==> src/rtl/uart_tx_arbiter_if.sv <==
// rtl/uart_tx_arbiter_if.sv - requester handshake and uart_tx control bundle for uart_tx_arbiter
interface uart_tx_arbiter_if #(
    parameter int NUM_REQ  = 4,
    parameter int DATA_BIT = 8
);
    localparam int OW = (NUM_REQ > 1) ? $clog2(NUM_REQ) : 1;

    logic [NUM_REQ-1:0]          req_valid;
    logic [NUM_REQ*DATA_BIT-1:0] req_data;
    logic [NUM_REQ-1:0]          req_ready;
    logic                        tx_start;
    logic [DATA_BIT-1:0]         tx_data;
    logic                        tx_done_tick;
    logic                        busy;
    logic [OW-1:0]               owner;

    // master: producers plus the uart_tx unit; slave: the arbiter
    modport master (
        output req_valid, req_data, tx_done_tick,
        input  req_ready, tx_start, tx_data, busy, owner
    );
    modport slave (
        input  req_valid, req_data, tx_done_tick,
        output req_ready, tx_start, tx_data, busy, owner
    );
endinterface

==> src/rtl/uart_tx_arbiter.sv <==
// rtl/uart_tx_arbiter.sv - round-robin arbiter sharing one uart_tx among NUM_REQ byte producers
// Optional owner lock (contiguous multi-byte messages) enabled by UART_TX_ARB_LOCK_EN.
module uart_tx_arbiter #(
    parameter int NUM_REQ  = 4,
    parameter int DATA_BIT = 8
) (
    input  logic             clk,
    input  logic             reset_n,
    uart_tx_arbiter_if.slave bus
`ifdef UART_TX_ARB_LOCK_EN
    ,
    input  logic [NUM_REQ-1:0] req_lock
`endif
);
    localparam int OW = (NUM_REQ > 1) ? $clog2(NUM_REQ) : 1;

    typedef enum logic [1:0] {IDLE, START, WAIT} state_t;

    state_t              state_q, state_d;
    logic [OW-1:0]       ptr_q, ptr_d;
    logic [OW-1:0]       owner_q, owner_d;
    logic [DATA_BIT-1:0] tx_data_q, tx_data_d;
    logic                tx_start_q, tx_start_d;
    logic                busy_q, busy_d;
    logic [NUM_REQ-1:0]  req_ready_q, req_ready_d;

    logic                found;
    logic [OW-1:0]       sel;
    logic [OW-1:0]       ptr_adv;
    logic [OW-1:0]       ptr_next;

    // First valid requester at or after ptr, wrapping around
    always_comb begin
        int idx;
        found = 1'b0;
        sel   = '0;
        idx   = 0;
        for (int k = 0; k < NUM_REQ; k++) begin
            idx = int'(ptr_q) + k;
            if (idx >= NUM_REQ) idx = idx - NUM_REQ;
            if (!found && bus.req_valid[idx]) begin
                found = 1'b1;
                sel   = OW'(idx);
            end
        end
    end

    always_comb begin
        ptr_adv = (int'(owner_q) == NUM_REQ - 1) ? '0 : owner_q + OW'(1);
`ifdef UART_TX_ARB_LOCK_EN
        ptr_next = req_lock[owner_q] ? owner_q : ptr_adv;
`else
        ptr_next = ptr_adv;
`endif
    end

    always_comb begin
        state_d     = state_q;
        ptr_d       = ptr_q;
        owner_d     = owner_q;
        tx_data_d   = tx_data_q;
        tx_start_d  = 1'b0;
        req_ready_d = '0;
        case (state_q)
            IDLE: begin
                if (found) begin
                    tx_data_d   = bus.req_data[sel*DATA_BIT +: DATA_BIT];
                    owner_d     = sel;
                    tx_start_d  = 1'b1;
                    req_ready_d = NUM_REQ'(1) << sel;
                    state_d     = START;
                end
            end
            START: state_d = WAIT;
            WAIT: begin
                if (bus.tx_done_tick) begin
                    ptr_d   = ptr_next;
                    state_d = IDLE;
                end
            end
            default: state_d = IDLE;
        endcase
        busy_d = (state_d != IDLE);
    end

    always_ff @(posedge clk or negedge reset_n) begin
        if (!reset_n) begin
            state_q     <= IDLE;
            ptr_q       <= '0;
            owner_q     <= '0;
            tx_data_q   <= '0;
            tx_start_q  <= 1'b0;
            busy_q      <= 1'b0;
            req_ready_q <= '0;
        end else begin
            state_q     <= state_d;
            ptr_q       <= ptr_d;
            owner_q     <= owner_d;
            tx_data_q   <= tx_data_d;
            tx_start_q  <= tx_start_d;
            busy_q      <= busy_d;
            req_ready_q <= req_ready_d;
        end
    end

    assign bus.req_ready = req_ready_q;
    assign bus.tx_start  = tx_start_q;
    assign bus.tx_data   = tx_data_q;
    assign bus.busy      = busy_q;
    assign bus.owner     = owner_q;
endmodule

==> src/flat_wrapper.sv <==
// flat-port wrapper written by rule: the top's interface ports become plain ports
module uart_tx_arbiter_flat 
#(
    parameter int NUM_REQ  = 4,
    parameter int DATA_BIT = 8
)
  (clk, reset_n, bus_req_valid, bus_req_data, bus_tx_done_tick, bus_req_ready, bus_tx_start, bus_tx_data, bus_busy, bus_owner);
  uart_tx_arbiter_if #(.NUM_REQ(NUM_REQ), .DATA_BIT(DATA_BIT)) bus_i ();
  input  logic clk;
  input  logic reset_n;
  input wire logic [$bits(bus_i.req_valid)-1:0] bus_req_valid;
  input wire logic [$bits(bus_i.req_data)-1:0] bus_req_data;
  input wire logic [$bits(bus_i.tx_done_tick)-1:0] bus_tx_done_tick;
  output wire logic [$bits(bus_i.req_ready)-1:0] bus_req_ready;
  output wire logic [$bits(bus_i.tx_start)-1:0] bus_tx_start;
  output wire logic [$bits(bus_i.tx_data)-1:0] bus_tx_data;
  output wire logic [$bits(bus_i.busy)-1:0] bus_busy;
  output wire logic [$bits(bus_i.owner)-1:0] bus_owner;
  assign bus_i.req_valid = bus_req_valid;
  assign bus_i.req_data = bus_req_data;
  assign bus_i.tx_done_tick = bus_tx_done_tick;
  assign bus_req_ready = bus_i.req_ready;
  assign bus_tx_start = bus_i.tx_start;
  assign bus_tx_data = bus_i.tx_data;
  assign bus_busy = bus_i.busy;
  assign bus_owner = bus_i.owner;
  uart_tx_arbiter #(.NUM_REQ(NUM_REQ), .DATA_BIT(DATA_BIT)) u_core (.clk(clk), .reset_n(reset_n), .bus(bus_i));
endmodule
==> config.mk <==
export PLATFORM = ihp-sg13g2
export DESIGN_NAME = uart_tx_arbiter_flat
export DESIGN_NICKNAME = d
export VERILOG_FILES = /design/src/rtl/uart_tx_arbiter_if.sv /design/src/rtl/uart_tx_arbiter.sv /design/src/flat_wrapper.sv
export SDC_FILE = /design/constraint.sdc
export NUM_CORES = 1
export LEC_CHECK = 0
export ABC_AREA = 1
export BUFFER_PORTS_ARGS = -buffer_cell sg13g2_buf_4
export CAP_MARGIN = 20
export CORE_UTILIZATION = 35
export DETAILED_ROUTE_END_ITERATION = 6
export MAX_ROUTING_LAYER = Metal4
export PLACE_DENSITY_LB_ADDON = 0.08
export SYNTH_ARGS = -nofsm -noshare
export SYNTH_HDL_FRONTEND = slang
export SYNTH_SLANG_ARGS = --single-unit
==> constraint.sdc <==
create_clock -name clk -period 1.53 [get_ports clk]
set_input_delay 0.153 -clock clk [delete_from_list [all_inputs] [get_ports clk]]
set_output_delay 0.153 -clock clk [all_outputs]
set_load 0.01 [all_outputs]
## Yosys cells after proc, flatten, opt, wreduce, memory -nomap -nowiden

Cells that the tools add are included.

- Memories: 0
- Input port bits: 39
- Word-level logic and storage cells: 70
- Bits in read-only memories: 0
- Bits in registers: 20
- Bits in latches: 0
- Memory bits (writable): 0

- Magnitude comparators: 8
- Equality and inequality tests: 3
- Multipliers: 0
- Shift operators: 2
- $add $sub $neg: 8
- Multiplexer cells: 32
- Divide/modulo/power cells: 0
- Bitwise logic cells: 0
- Reduce and logical (&&, ||, !) cells: 10

Operators with widths:

| cell | number |
|---|---|
| 32-bit by 4-bit < comparator with 1-bit output, second input constant | 4 |
| 32-bit two-way mux | 4 |
| 32-bit by 4-bit >= comparator with 1-bit output, second input constant | 3 |
| 32-bit by 4-bit subtractor with 32-bit output, second input constant | 3 |
| 32-bit by 6-bit variable part select with 8-bit output | 1 |
| 1-bit two-way mux | 14 |
| 2-bit two-way mux | 7 |
| 1-bit binary-select mux with 2-bit select | 4 |
| 4-bit two-way mux | 2 |
| 2-bit by 2-bit adder with 3-bit output, second input constant | 2 |
| 2-bit one-hot mux with 3 select lines | 1 |
| 2-bit by 1-bit == test with 1-bit output, second input constant | 2 |
| 2-bit AND reduction | 2 |
| 1-bit by 2-bit << shifter with 4-bit output, first input constant | 1 |
| 2-bit by 3-bit subtractor with 4-bit output, second input constant | 1 |
| 2-bit by 1-bit adder with 3-bit output, second input constant | 1 |
| 2-bit by 3-bit >= comparator with 1-bit output, second input constant | 1 |
| 1-bit logical AND | 3 |
| 1-bit zero test | 3 |
| 2-bit by 1-bit adder with 2-bit output, second input constant | 1 |
| 2-bit == test, second input constant | 1 |
| 2-bit zero test | 1 |
| 2-bit nonzero test | 1 |

## Longest topological paths before layout

Gate-level depths: netlist (run 1).

- Depth after elaboration: 18
- Mapped depth: 14
- Gate-level depth less buffers: 13

## Worst setup path after synthesis (run 1)

No wires, ideal clock.

- Path kind: flip-flop to flip-flop
- Start point: reg u_core.ptr_q[0]
- End point: reg u_core.tx_data_q[2], in the netlist u_core.bus.tx_data[2]
- Required time: 1.412 ns
- Arrival time: 1.135 ns
- Clock period less this slack: 1.253 ns
- Cell stages (with the launch flop): 15
- Setup time: 0.118 ns
- Slack: 0.277 ns
- Cell sequence: dfrbpq_1 buf_8 nand2_1 nand2_1 nor2_1 nor2_1 nand2_1 nand2_1 nand2_2 buf_8 buf_8 nand3_1 nand3_1 nor2b_1 nor2b_2

- Cells in the longest elaborated chain, start to end: 16
- Elaborated cells between the ends (all ways): 43
- Those cells by class: 7 x add/sub; 4 x order compare; 1 x shift; 24 x mux; 7 x reduce/logical

RTL lines:

| element | RTL line | source |
|---|---|---|
| start, declared | uart_tx_arbiter.sv:20 | `logic [OW-1:0] ptr_q, ptr_d;` |
| start signal, assigned | uart_tx_arbiter.sv:97 | `ptr_q <= ptr_d;` |
| branches (longest 16 deep; another with 32-bit by 4-bit subtractor with 32-bit output) | n/a |  |
| end signal, assigned | uart_tx_arbiter.sv:99 | `tx_data_q <= tx_data_d;` |
| end, declared | uart_tx_arbiter.sv:22 | `logic [DATA_BIT-1:0] tx_data_q, tx_data_d;` |

Parallel ways; which one is timed is not known. The select of a mux whose other input is x is not followed.
A chain may end at the register's enable or synchronous reset.

## Worst setup path in the final report (run 1)

- Start point: reg u_core.ptr_q[0]
- End point: reg u_core.tx_data_q[5], in the netlist u_core.bus.tx_data[5]

Same word-level chain as after synthesis.

==> flow_summary.yaml, run 1 <==
finish:
  diodes: 0
  drive_above_1_share_pct: 33.3
  synthToLayoutAreaGrowth_pct: 43.0
  layout.nets: 304
  instances_no_fill: 264
global_route:
  grt_max_degree: 9
  grt_first_pass_wirelength_mm: 8.93
  grt_use_total_pct: 8.10
  grt_pass1_vias: 1448
  antenna_found_initial: 0
  grt_overflow_total: 0
worst_setup_path:
  end_kind: "flip-flop"
  worstSetupStartpointType: "flip-flop"
  critPathKind: "flip-flop to flip-flop"
  cp_data_arrival_time_ns: 1.52
  critPathMaxFanout: 7
  cp_cell_sequence: "buf_2 -> xnor2_1 -> buf_1 -> nand2_2 -> nand3_1 -> nand2_1 -> nand2_2 -> nand2_2 -> nor2_2 -> a21oi_1 -> nor2b_1 -> nor2b_2"
  required_ns: 1.60
  slowest_stage: "dfrbpq_2"
  slowest_delay_ns: 0.23
  crit_top_cell: "nand2_2"
logic_synthesis:
  synthSimpleGateAreaFrac_pct: 46.7
  synth_nets: 224
  synth_xor_area_share_pct: 1.82
  synth_compound_area_share_pct: 5.52
  yosys_register_bits: 19
  syn_area_sq_um: 2400
  synth_comb_area_leader: "simple AND/OR/NAND/NOR gates"
  synthMuxAreaShare_pct: 0
  ys_warn_count: 1
  syn-instance-count: 185
  avgSynthCellArea_sq_um: 13.0
  ys_seq_area_share_pct: 38.8
  synthDistinctLibCells: 21
placed_design:
  dpl.hpwl_mm: 4.96
  port_buffers: 54
  dp.cells: 250
  gp_congestion: 0.593
sta:
  max_freq_mhz: 687
  hold_viol_final: 0
  tightest_slew_ns: 0.234
  fin_crit_sh_pct: 95.1
  relSlewSlack_pct: 90.7
  maxSlewViolCount: 0
  fanout_violations: 0
  fin_skew_ns: 0.00335
  period_needed_ns: 1.45
  rsz0062_at_grt: "true"
  setup_viol: 0
route:
  drtIter0Drc: 78
  dr.pass1.iters: 4
  avgRoutedWirePerCell_microns: 22.6
  drc: 0
  route.vias.total: 1461
  wl_mm: 5.97
  ant_nets: 0
  avgViaCountPerCell: 5.53
die:
  tapCellCount: 0
  initial_core_util_pct: 36.8
  num_rows: 21
  fp.dieH_microns: 118
  chipWidth_microns: 118
  core-area_sq_um: 6520
  io_pins: 55
  die_area_sq_um: 13900
clock_tree:
  cts_max_path_buffers: 2
  ctsRootBufferMaster: "buf_4"
  cts_sinks: 19
  cts_tree: "built"
  clock_latency_ns: 0.19
  cts.htree.levels: 2
  postCtsHoldBufs: 0
  cts.clk_slew.worst_paths_ns: 0.04
  cts_inserted_buffers: 5
min_path:
  holdCritPathClass: "primary input to asynchronous set/reset pin"
job:
  cap_viol_max_count: 0
status:
  status: "finished, final reports clean"
-- flip-flops by register name, summed over array words and instances, names as in the netlist --
signal                flops
u_core.bus.tx_data        8
u_core.bus.req_ready      4
u_core.bus.owner          2
u_core.ptr_q              2
u_core.state_q            2
u_core.bus.busy           1
-- layout make-up --
cell class,count,area (sq um)
inverter,10,59.9
multi-input combinational,150,1330
fill,402,3090
timing repair buffer,79,1030
sequential,19,933
clock buffer,5,72.6
clock inverter,1,5.44
-- through the flow --
step / area [sq um] / setup TNS, ns / hold WS, ns / setup WS, ns / utilization (%)
detailed placement: 3210 / 0 / 0.320 / 0.00761 / 49.3
finish: 3430 / 0 / 0.169 / 0.0751 / 52.6
global route: 3430 / -0.372 / 0.155 / -0.0605 / 52.6
CTS: 3290 / 0 / 0.159 / 0.00926 / 50.5
floorplan: 2400 / 0 / 0.250 / 0.277 / -
global placement: 3210 / 0 / 0.317 / 0.0402 / 49.3
-- critical path, delay by kind of cell (launching register included) --
kind	cells	cell delay, ns
simple gates	8	0.67
flops	1	0.23
compound gates	1	0.10
xor+xnor	1	0.12
buf+inv	2	0.22
-- cells in the mapped netlist --
| cell | number | share of area, % |
|---|---|---|
| nand2_1 | 48 | 15 |
| nand3_1 | 35 | 13 |
| dfrbpq_1 | 19 | 39 |
| nor2b_1 | 15 | 5.7 |
| nor2_1 | 14 | 4.2 |
| a21oi_1 | 9 | 3.4 |
| inv_1 | 9 | 2.0 |
| nand2b_1 | 8 | 3.0 |
| buf_8 | 4 | 3.9 |
| nor2_2 | 4 | 1.8 |
| o21ai_1 | 4 | 1.5 |
| nor2b_2 | 3 | 1.6 |
| nor3_1 | 3 | 1.1 |
| buf_2 | 2 | 0.76 |
| xnor2_1 | 2 | 1.2 |
| a21oi_2 | 1 | 0.61 |
| inv_4 | 1 | 0.45 |
| nand2_2 | 1 | 0.45 |
| nand3b_1 | 1 | 0.53 |
| nand4_1 | 1 | 0.45 |
| xor2_1 | 1 | 0.61 |
-- repair_timing --
action / CTS / global route
gates resized for setup: 0 / 19
setup endpoints to repair: 0 / 9
setup buffers: 0 / 8
-- final timing paths --
path / start / endpoint / slack (ns) / cells after the start
min in group clk: bus_tx_done_tick / u_core.ptr_q[0] / 0.23 / 3
min reg2reg: u_core.bus.owner[1] / u_core.bus.owner[1] / 0.34 / 2
min: reset_n / u_core.bus.req_ready[2] / 0.17 / 1
max reg2reg: u_core.ptr_q[0] / u_core.bus.tx_data[5] / 0.08 / 12
max: u_core.ptr_q[0] / u_core.bus.tx_data[5] / 0.08 / 12
max in group asynchronous: reset_n / u_core.bus.tx_data[4] / 1.06 / 2
-- per-layer routing --
layer   vias up  share of wire (%)  track usage [%]  wire (microns)
Metal2      666                 55             14.7            3310
Metal1      781                  -                -               -
Metal4        0                1.6                0              94
Metal5        -                  0                -               0
Metal3       14                 43             9.20            2570
-- cell families after synthesis --
kind of cell / count (synthesis)
AO/OA/AOI/OAI: 14
XOR/XNOR: 3
buffers and inverters: 16
flip-flops: 19
AND/OR/NAND/NOR: 133
-- cells in the final DEF (no fill, tap or decap), drive strengths merged --
cell type / instances
o21ai: 4
nor3: 3
a21oi: 10
xnor2: 2
dfrbpq: 19
nand3: 35
buf: 84
nor2: 18
nand3b: 1
nand2: 49
nand2b: 8
nor2b: 18
xor2: 1
inv: 11
nand4: 1
Power of run 1 is not shown: default switching activity piles up to over one toggle a cycle in this logic, so the estimate is an artifact.
==> run 2: changes to the inputs <==
--- a/config.mk
+++ b/config.mk
@@ -10,6 +10,7 @@
 export CAP_MARGIN = 20
 export CORE_UTILIZATION = 35
 export DETAILED_ROUTE_END_ITERATION = 6
+export GPL_TIMING_DRIVEN = 0
 export MAX_ROUTING_LAYER = Metal4
 export PLACE_DENSITY_LB_ADDON = 0.08
 export SYNTH_ARGS = -nofsm -noshare
==> flow_summary.yaml, run 2 (synthesis gave the netlist of run 1 again) <==
worst_setup_path:
  required_ns: 1.60
  r2r_setup_slack_ns: 0.06
  critPathMaxFanout: 8
  critPathKind: "flip-flop to flip-flop"
  ff2ff_path_depth: 15
  endpoint: "u_core.bus.tx_data[5]"
  cp_data_arrival_time_ns: 1.54
  reg2reg_to: "u_core.bus.tx_data[5]"
  slowest_stage: "dfrbpq_2"
  crit_start: "u_core.ptr_q[0]"
  slowest_delay_ns: 0.23
  end_kind: "flip-flop"
  worstReg2RegStart: "u_core.ptr_q[0]"
  worstSetupStartpointType: "flip-flop"
  cp_cell_sequence: "buf_8 -> buf_16 -> xor2_1 -> nand2_2 -> nand3_1 -> nand2_1 -> nand2_2 -> nand2_2 -> buf_8 -> buf_16 -> buf_16 -> nand3_1 -> nand3_1 -> nor2b_1 -> nor2b_2"
global_route:
  grt_pass1_vias: 1466
  grt_first_pass_wirelength_mm: 9.70
  antenna_found_initial: 0
  grt_overflow_total: 0
  grt_max_degree: 9
  grt_use_total_pct: 9.01
finish:
  drive_above_1_share_pct: 37.7
  postLayoutCoreUtil_pct: 57.1
  layout.nets: 316
  final_cell_mix: "buf_4 (64), nand2_1 (37), nand3_1 (35), buf_1 (21), dfrbpq_1 (17)"
  synthToLayoutAreaGrowth_pct: 55.1
  largest_reg_flops: 8
  diodes: 0
  final_common_cell: "buf_4"
placed_design:
  port_buffers: 54
  dpl.hpwl_mm: 5.10
  gp_congestion: 0.623
clock_tree:
  postCtsHoldBufs: 0
  cts.htree.levels: 2
  cts.clk_slew.worst_paths_ns: 0.04
  ctsRootBufferMaster: "buf_4"
  cts_max_path_buffers: 2
  cts_tree: "built"
  cts_inserted_buffers: 5
  cts_sinks: 19
  clock_latency_ns: 0.19
die:
  core-area_sq_um: 6520
  initial_core_util_pct: 36.8
  fp.dieH_microns: 118
  num_rows: 21
  tapCellCount: 0
  chipWidth_microns: 118
  die_area_sq_um: 13900
  io_pins: 55
sta:
  fanout_violations: 0
  fin_crit_sh_pct: 96.0
  maxSlewViolCount: 0
  setup_viol: 0
  hold_slack_ns: 0.218
  relSlewSlack_pct: 89.8
  rsz0062_at_grt: "true"
  setup_tns_ns: 0
  max_freq_mhz: 681
  period_needed_ns: 1.47
  tightest_slew_ns: 0.255
  hold_viol_final: 0
  fin_skew_ns: 0.00824
min_path:
  holdCritPathClass: "primary input to flip-flop"
  hold_depth: 3
  min_from: "bus_tx_done_tick"
route:
  ant_nets: 0
  wl_metal4_microns: 173
  metal3_wirelength_mm: 2.78
  avgViaCountPerCell: 5.34
  avgRoutedWirePerCell_microns: 23.8
  drc: 0
  highest_layer: "Metal4"
  drtIter0Drc: 68
  metal2_length_mm: 3.61
  wl_mm: 6.56
  route.vias.total: 1474
  dr.pass1.iters: 4
status:
  status: "finished, final reports clean"
job:
  cap_viol_max_count: 0
run 2: cell types whose count changed in the layout (fill, tap and decap cells not counted), moves of 2 or more:
cell,change
nor2_2,+2
buf_8,+2
nand2_1,-5
buf_2,-3
nand2_2,+5
buf_4,+4
buf_1,+6
buf_16,+3
nor2_1,-2
run 2: how the worst min path moves through the flow:
stage / end / slack, ns
after floorplan: u_core.bus.busy / 0.25
after global placement: u_core.bus.owner[1] / 0.32
final: u_core.ptr_q[0] / 0.22
after global routing: u_core.ptr_q[1] / 0.22
after CTS: u_core.ptr_q[1] / 0.21
after detailed placement: u_core.bus.owner[1] / 0.33
run 2: stage by stage:
stage / std cells / setup slack (ns) / instance area [sq um]
after detailed placement: 250 / -0.458 / 3260
after global placement: 239 / 0.0689 / 3180
after global routing: 276 / -0.0439 / 3720
after floorplan: 185 / 0.277 / 2400
final: 276 / 0.0605 / 3720
after CTS: 263 / 0.00623 / 3460
run 2: timing repair:
item,4_1_cts,5_1_grt
gates resized for setup,21,25
setup buffers,8,13
pin swaps,6,12
endpoints found under the setup margin,14,10
cloned,0,0
run 2: worst max-delay path: cells and delay by family, from the launching register on:
kind | cells | cell delay, ns
xor gates and xnor gates | 1 | 0.15
buffers and inverters | 5 | 0.41
DFF | 1 | 0.23
and+or+nand+nor | 9 | 0.57
run 2: layer usage:
metal | up-vias | track usage, %
Metal2 | 654 | 17.2
Metal4 | 0 | 0
Metal1 | 797 | -
Metal5 | - | -
Metal3 | 23 | 9.64
run 2: area by class of cell:
type | count | area (sq um)
Multi-Input combinational cell | 150 | 1360
Sequential cell | 19 | 934
Clock buffer | 5 | 72.6
Timing Repair Buffer | 86 | 1180
Inverter | 10 | 61.7
Fill cell | 393 | 2790
Clock inverter | 1 | 5.44
Buffer | 5 | 111
Power of run 2 is left out for the same reason.
==> run 3: changes to the inputs <==
--- a/config.mk
+++ b/config.mk
@@ -6,7 +6,7 @@
 export NUM_CORES = 1
 export LEC_CHECK = 0
 export ABC_AREA = 1
-export BUFFER_PORTS_ARGS = -buffer_cell sg13g2_buf_4
+export BUFFER_PORTS_ARGS = -buffer_cell sg13g2_buf_2
 export CAP_MARGIN = 20
 export CORE_UTILIZATION = 35
 export DETAILED_ROUTE_END_ITERATION = 6
==> flow_summary.yaml, run 3 (synthesis gave the netlist of run 1 again) <==
die:
  chipWidth_microns: 118
  initial_core_util_pct: 36.8
  io_pins: 55
  core-area_sq_um: 6520
  num_rows: 21
  tapCellCount: 0
  die_area_sq_um: 13900
  fp.dieH_microns: 118
route:
  drtIter0Drc: 41
  ant_nets: 0
  wl_mm: 6.21
  avgRoutedWirePerCell_microns: 22.7
  dr.pass1.iters: 4
  route.vias.total: 1430
  drc: 0
  avgViaCountPerCell: 5.22
finish:
  diodes: 0
  finish.instance_area_sq_um: 3450
  n_fill_cell: 414
  final_common_cell: "buf_2"
  final_cell_mix: "buf_2 (58), nand2_1 (39), nand3_1 (35), dfrbpq_1 (18), buf_1 (17)"
  largest_reg_flops: 8
  drive_above_1_share_pct: 38.3
  layout.nets: 314
  instances_no_fill: 274
  synthToLayoutAreaGrowth_pct: 43.6
sta:
  setup_viol: 0
  maxSlewViolCount: 0
  fin_crit_sh_pct: 97.0
  max_freq_mhz: 674
  tightest_slew_ns: 0.275
  setup_tns_ns: 0
  period_needed_ns: 1.48
  fin_skew_ns: 0.00696
  layout_setup_ws_ns: 0.0463
  rsz0062_at_grt: "true"
  relSlewSlack_pct: 89.0
  fanout_violations: 0
  hold_viol_final: 0
clock_tree:
  cts_sinks: 19
  cts.htree.levels: 2
  cts_inserted_buffers: 5
  ctsRootBufferMaster: "buf_4"
  cts_max_path_buffers: 2
  cts.clk_slew.worst_paths_ns: 0.04
  postCtsHoldBufs: 0
  clock_latency_ns: 0.19
  cts_tree: "built"
placed_design:
  port_buffers: 54
  gp_congestion: 0.642
  dpl.hpwl_mm: 4.94
  dpl_cell_area_sq_um: 2970
  place_ws_ns: -0.457
  dp.cells: 250
global_route:
  grt_pass1_vias: 1472
  grt_first_pass_wirelength_mm: 9.43
  grt_use_total_pct: 8.65
  grt_overflow_total: 0
  antenna_found_initial: 0
  grt_max_degree: 9
worst_setup_path:
  path_delay_family: "simple AND/OR/NAND/NOR gates"
  cp_data_arrival_time_ns: 1.56
  crit_top_cell: "buf_16"
  worstSetupStartpointType: "flip-flop"
  slowest_delay_ns: 0.22
  slowest_stage: "dfrbpq_2"
  worstReg2RegStart: "u_core.ptr_q[0]"
  end_kind: "flip-flop"
  crit_start: "u_core.ptr_q[0]"
  cp_cell_sequence: "buf_8 -> buf_16 -> xor2_1 -> nand2_2 -> nand3_1 -> nand2_1 -> nand2_1 -> nand2_2 -> buf_8 -> buf_16 -> buf_16 -> buf_16 -> nand3_1 -> nand3_1 -> nor2b_1 -> nor2b_2"
  path_buf_inv: 6
  required_ns: 1.60
  critPathMaxFanout: 8
  critPathKind: "flip-flop to flip-flop"
job:
  cap_viol_max_count: 0
min_path:
  min_from: "bus_tx_done_tick"
  holdCritPathClass: "primary input to flip-flop"
status:
  status: "finished, final reports clean"
==> run 3: per-stage QoR <==
stage | hold slack [ns] | util, %
2_1_floorplan | 0.250 | -
3_3_place_gp | 0.316 | 44.3
3_5_place_dp | 0.321 | 45.6
4_1_cts | 0.212 | 49.1
5_1_grt | 0.227 | 52.9
6_report | 0.220 | 52.9
==> run 3: layout make-up <==
type	instances	area [sq um]	area share (%)
multi-input cells	150	1360	39.5
flip-flops and latches	19	933	27.1
repair buffers	83	878	25.5
plain buffers	6	134	3.90
clock buffers	5	72.6	2.11
inverters	10	59.9	1.74
clock inverters	1	5.44	0.158
==> run 3: per-layer routing <==
| layer | routed length [microns] | global-route usage, % |
|---|---|---|
| Metal5 | 0 | - |
| Metal4 | 75 | 0 |
| Metal3 | 2710 | 9.54 |
| Metal2 | 3420 | 16.1 |
==> run 3: path summary, 6_finish.rpt <==
path,endpoint,slack (ns),cells past startpoint
hold reg to reg,u_core.bus.owner[1],0.34,2
max in group asynchronous,u_core.bus.req_ready[2],0.63,4
setup reg to reg,u_core.bus.tx_data[5],0.05,16
min in group asynchronous,u_core.bus.tx_data[2],0.42,2
setup / recovery,u_core.bus.tx_data[5],0.05,16
hold / removal,u_core.state_q[1],0.22,4
==> run 3: worst reg2reg max path, stage by stage (launching register included) <==
cell,delay (ns)
dfrbpq_2,0.22
buf_8,0.09
buf_16,0.07
xor2_1,0.15
nand2_2,0.09
nand3_1,0.07
nand2_1,0.05
nand2_1,0.04
nand2_2,0.06
buf_8,0.09
buf_16,0.07
buf_16,0.07
buf_16,0.07
nand3_1,0.04
nand3_1,0.07
nor2b_1,0.09
nor2b_2,0.04
==> run 3: repair_timing <==
item                                   CTS  global route
setup buffers                            7            14
setup endpoints to repair               14            10
endpoints found under the hold margin    0             0
pin swaps                                7             9
resized for setup                       27            18
Power of run 3 is left out for the same reason.
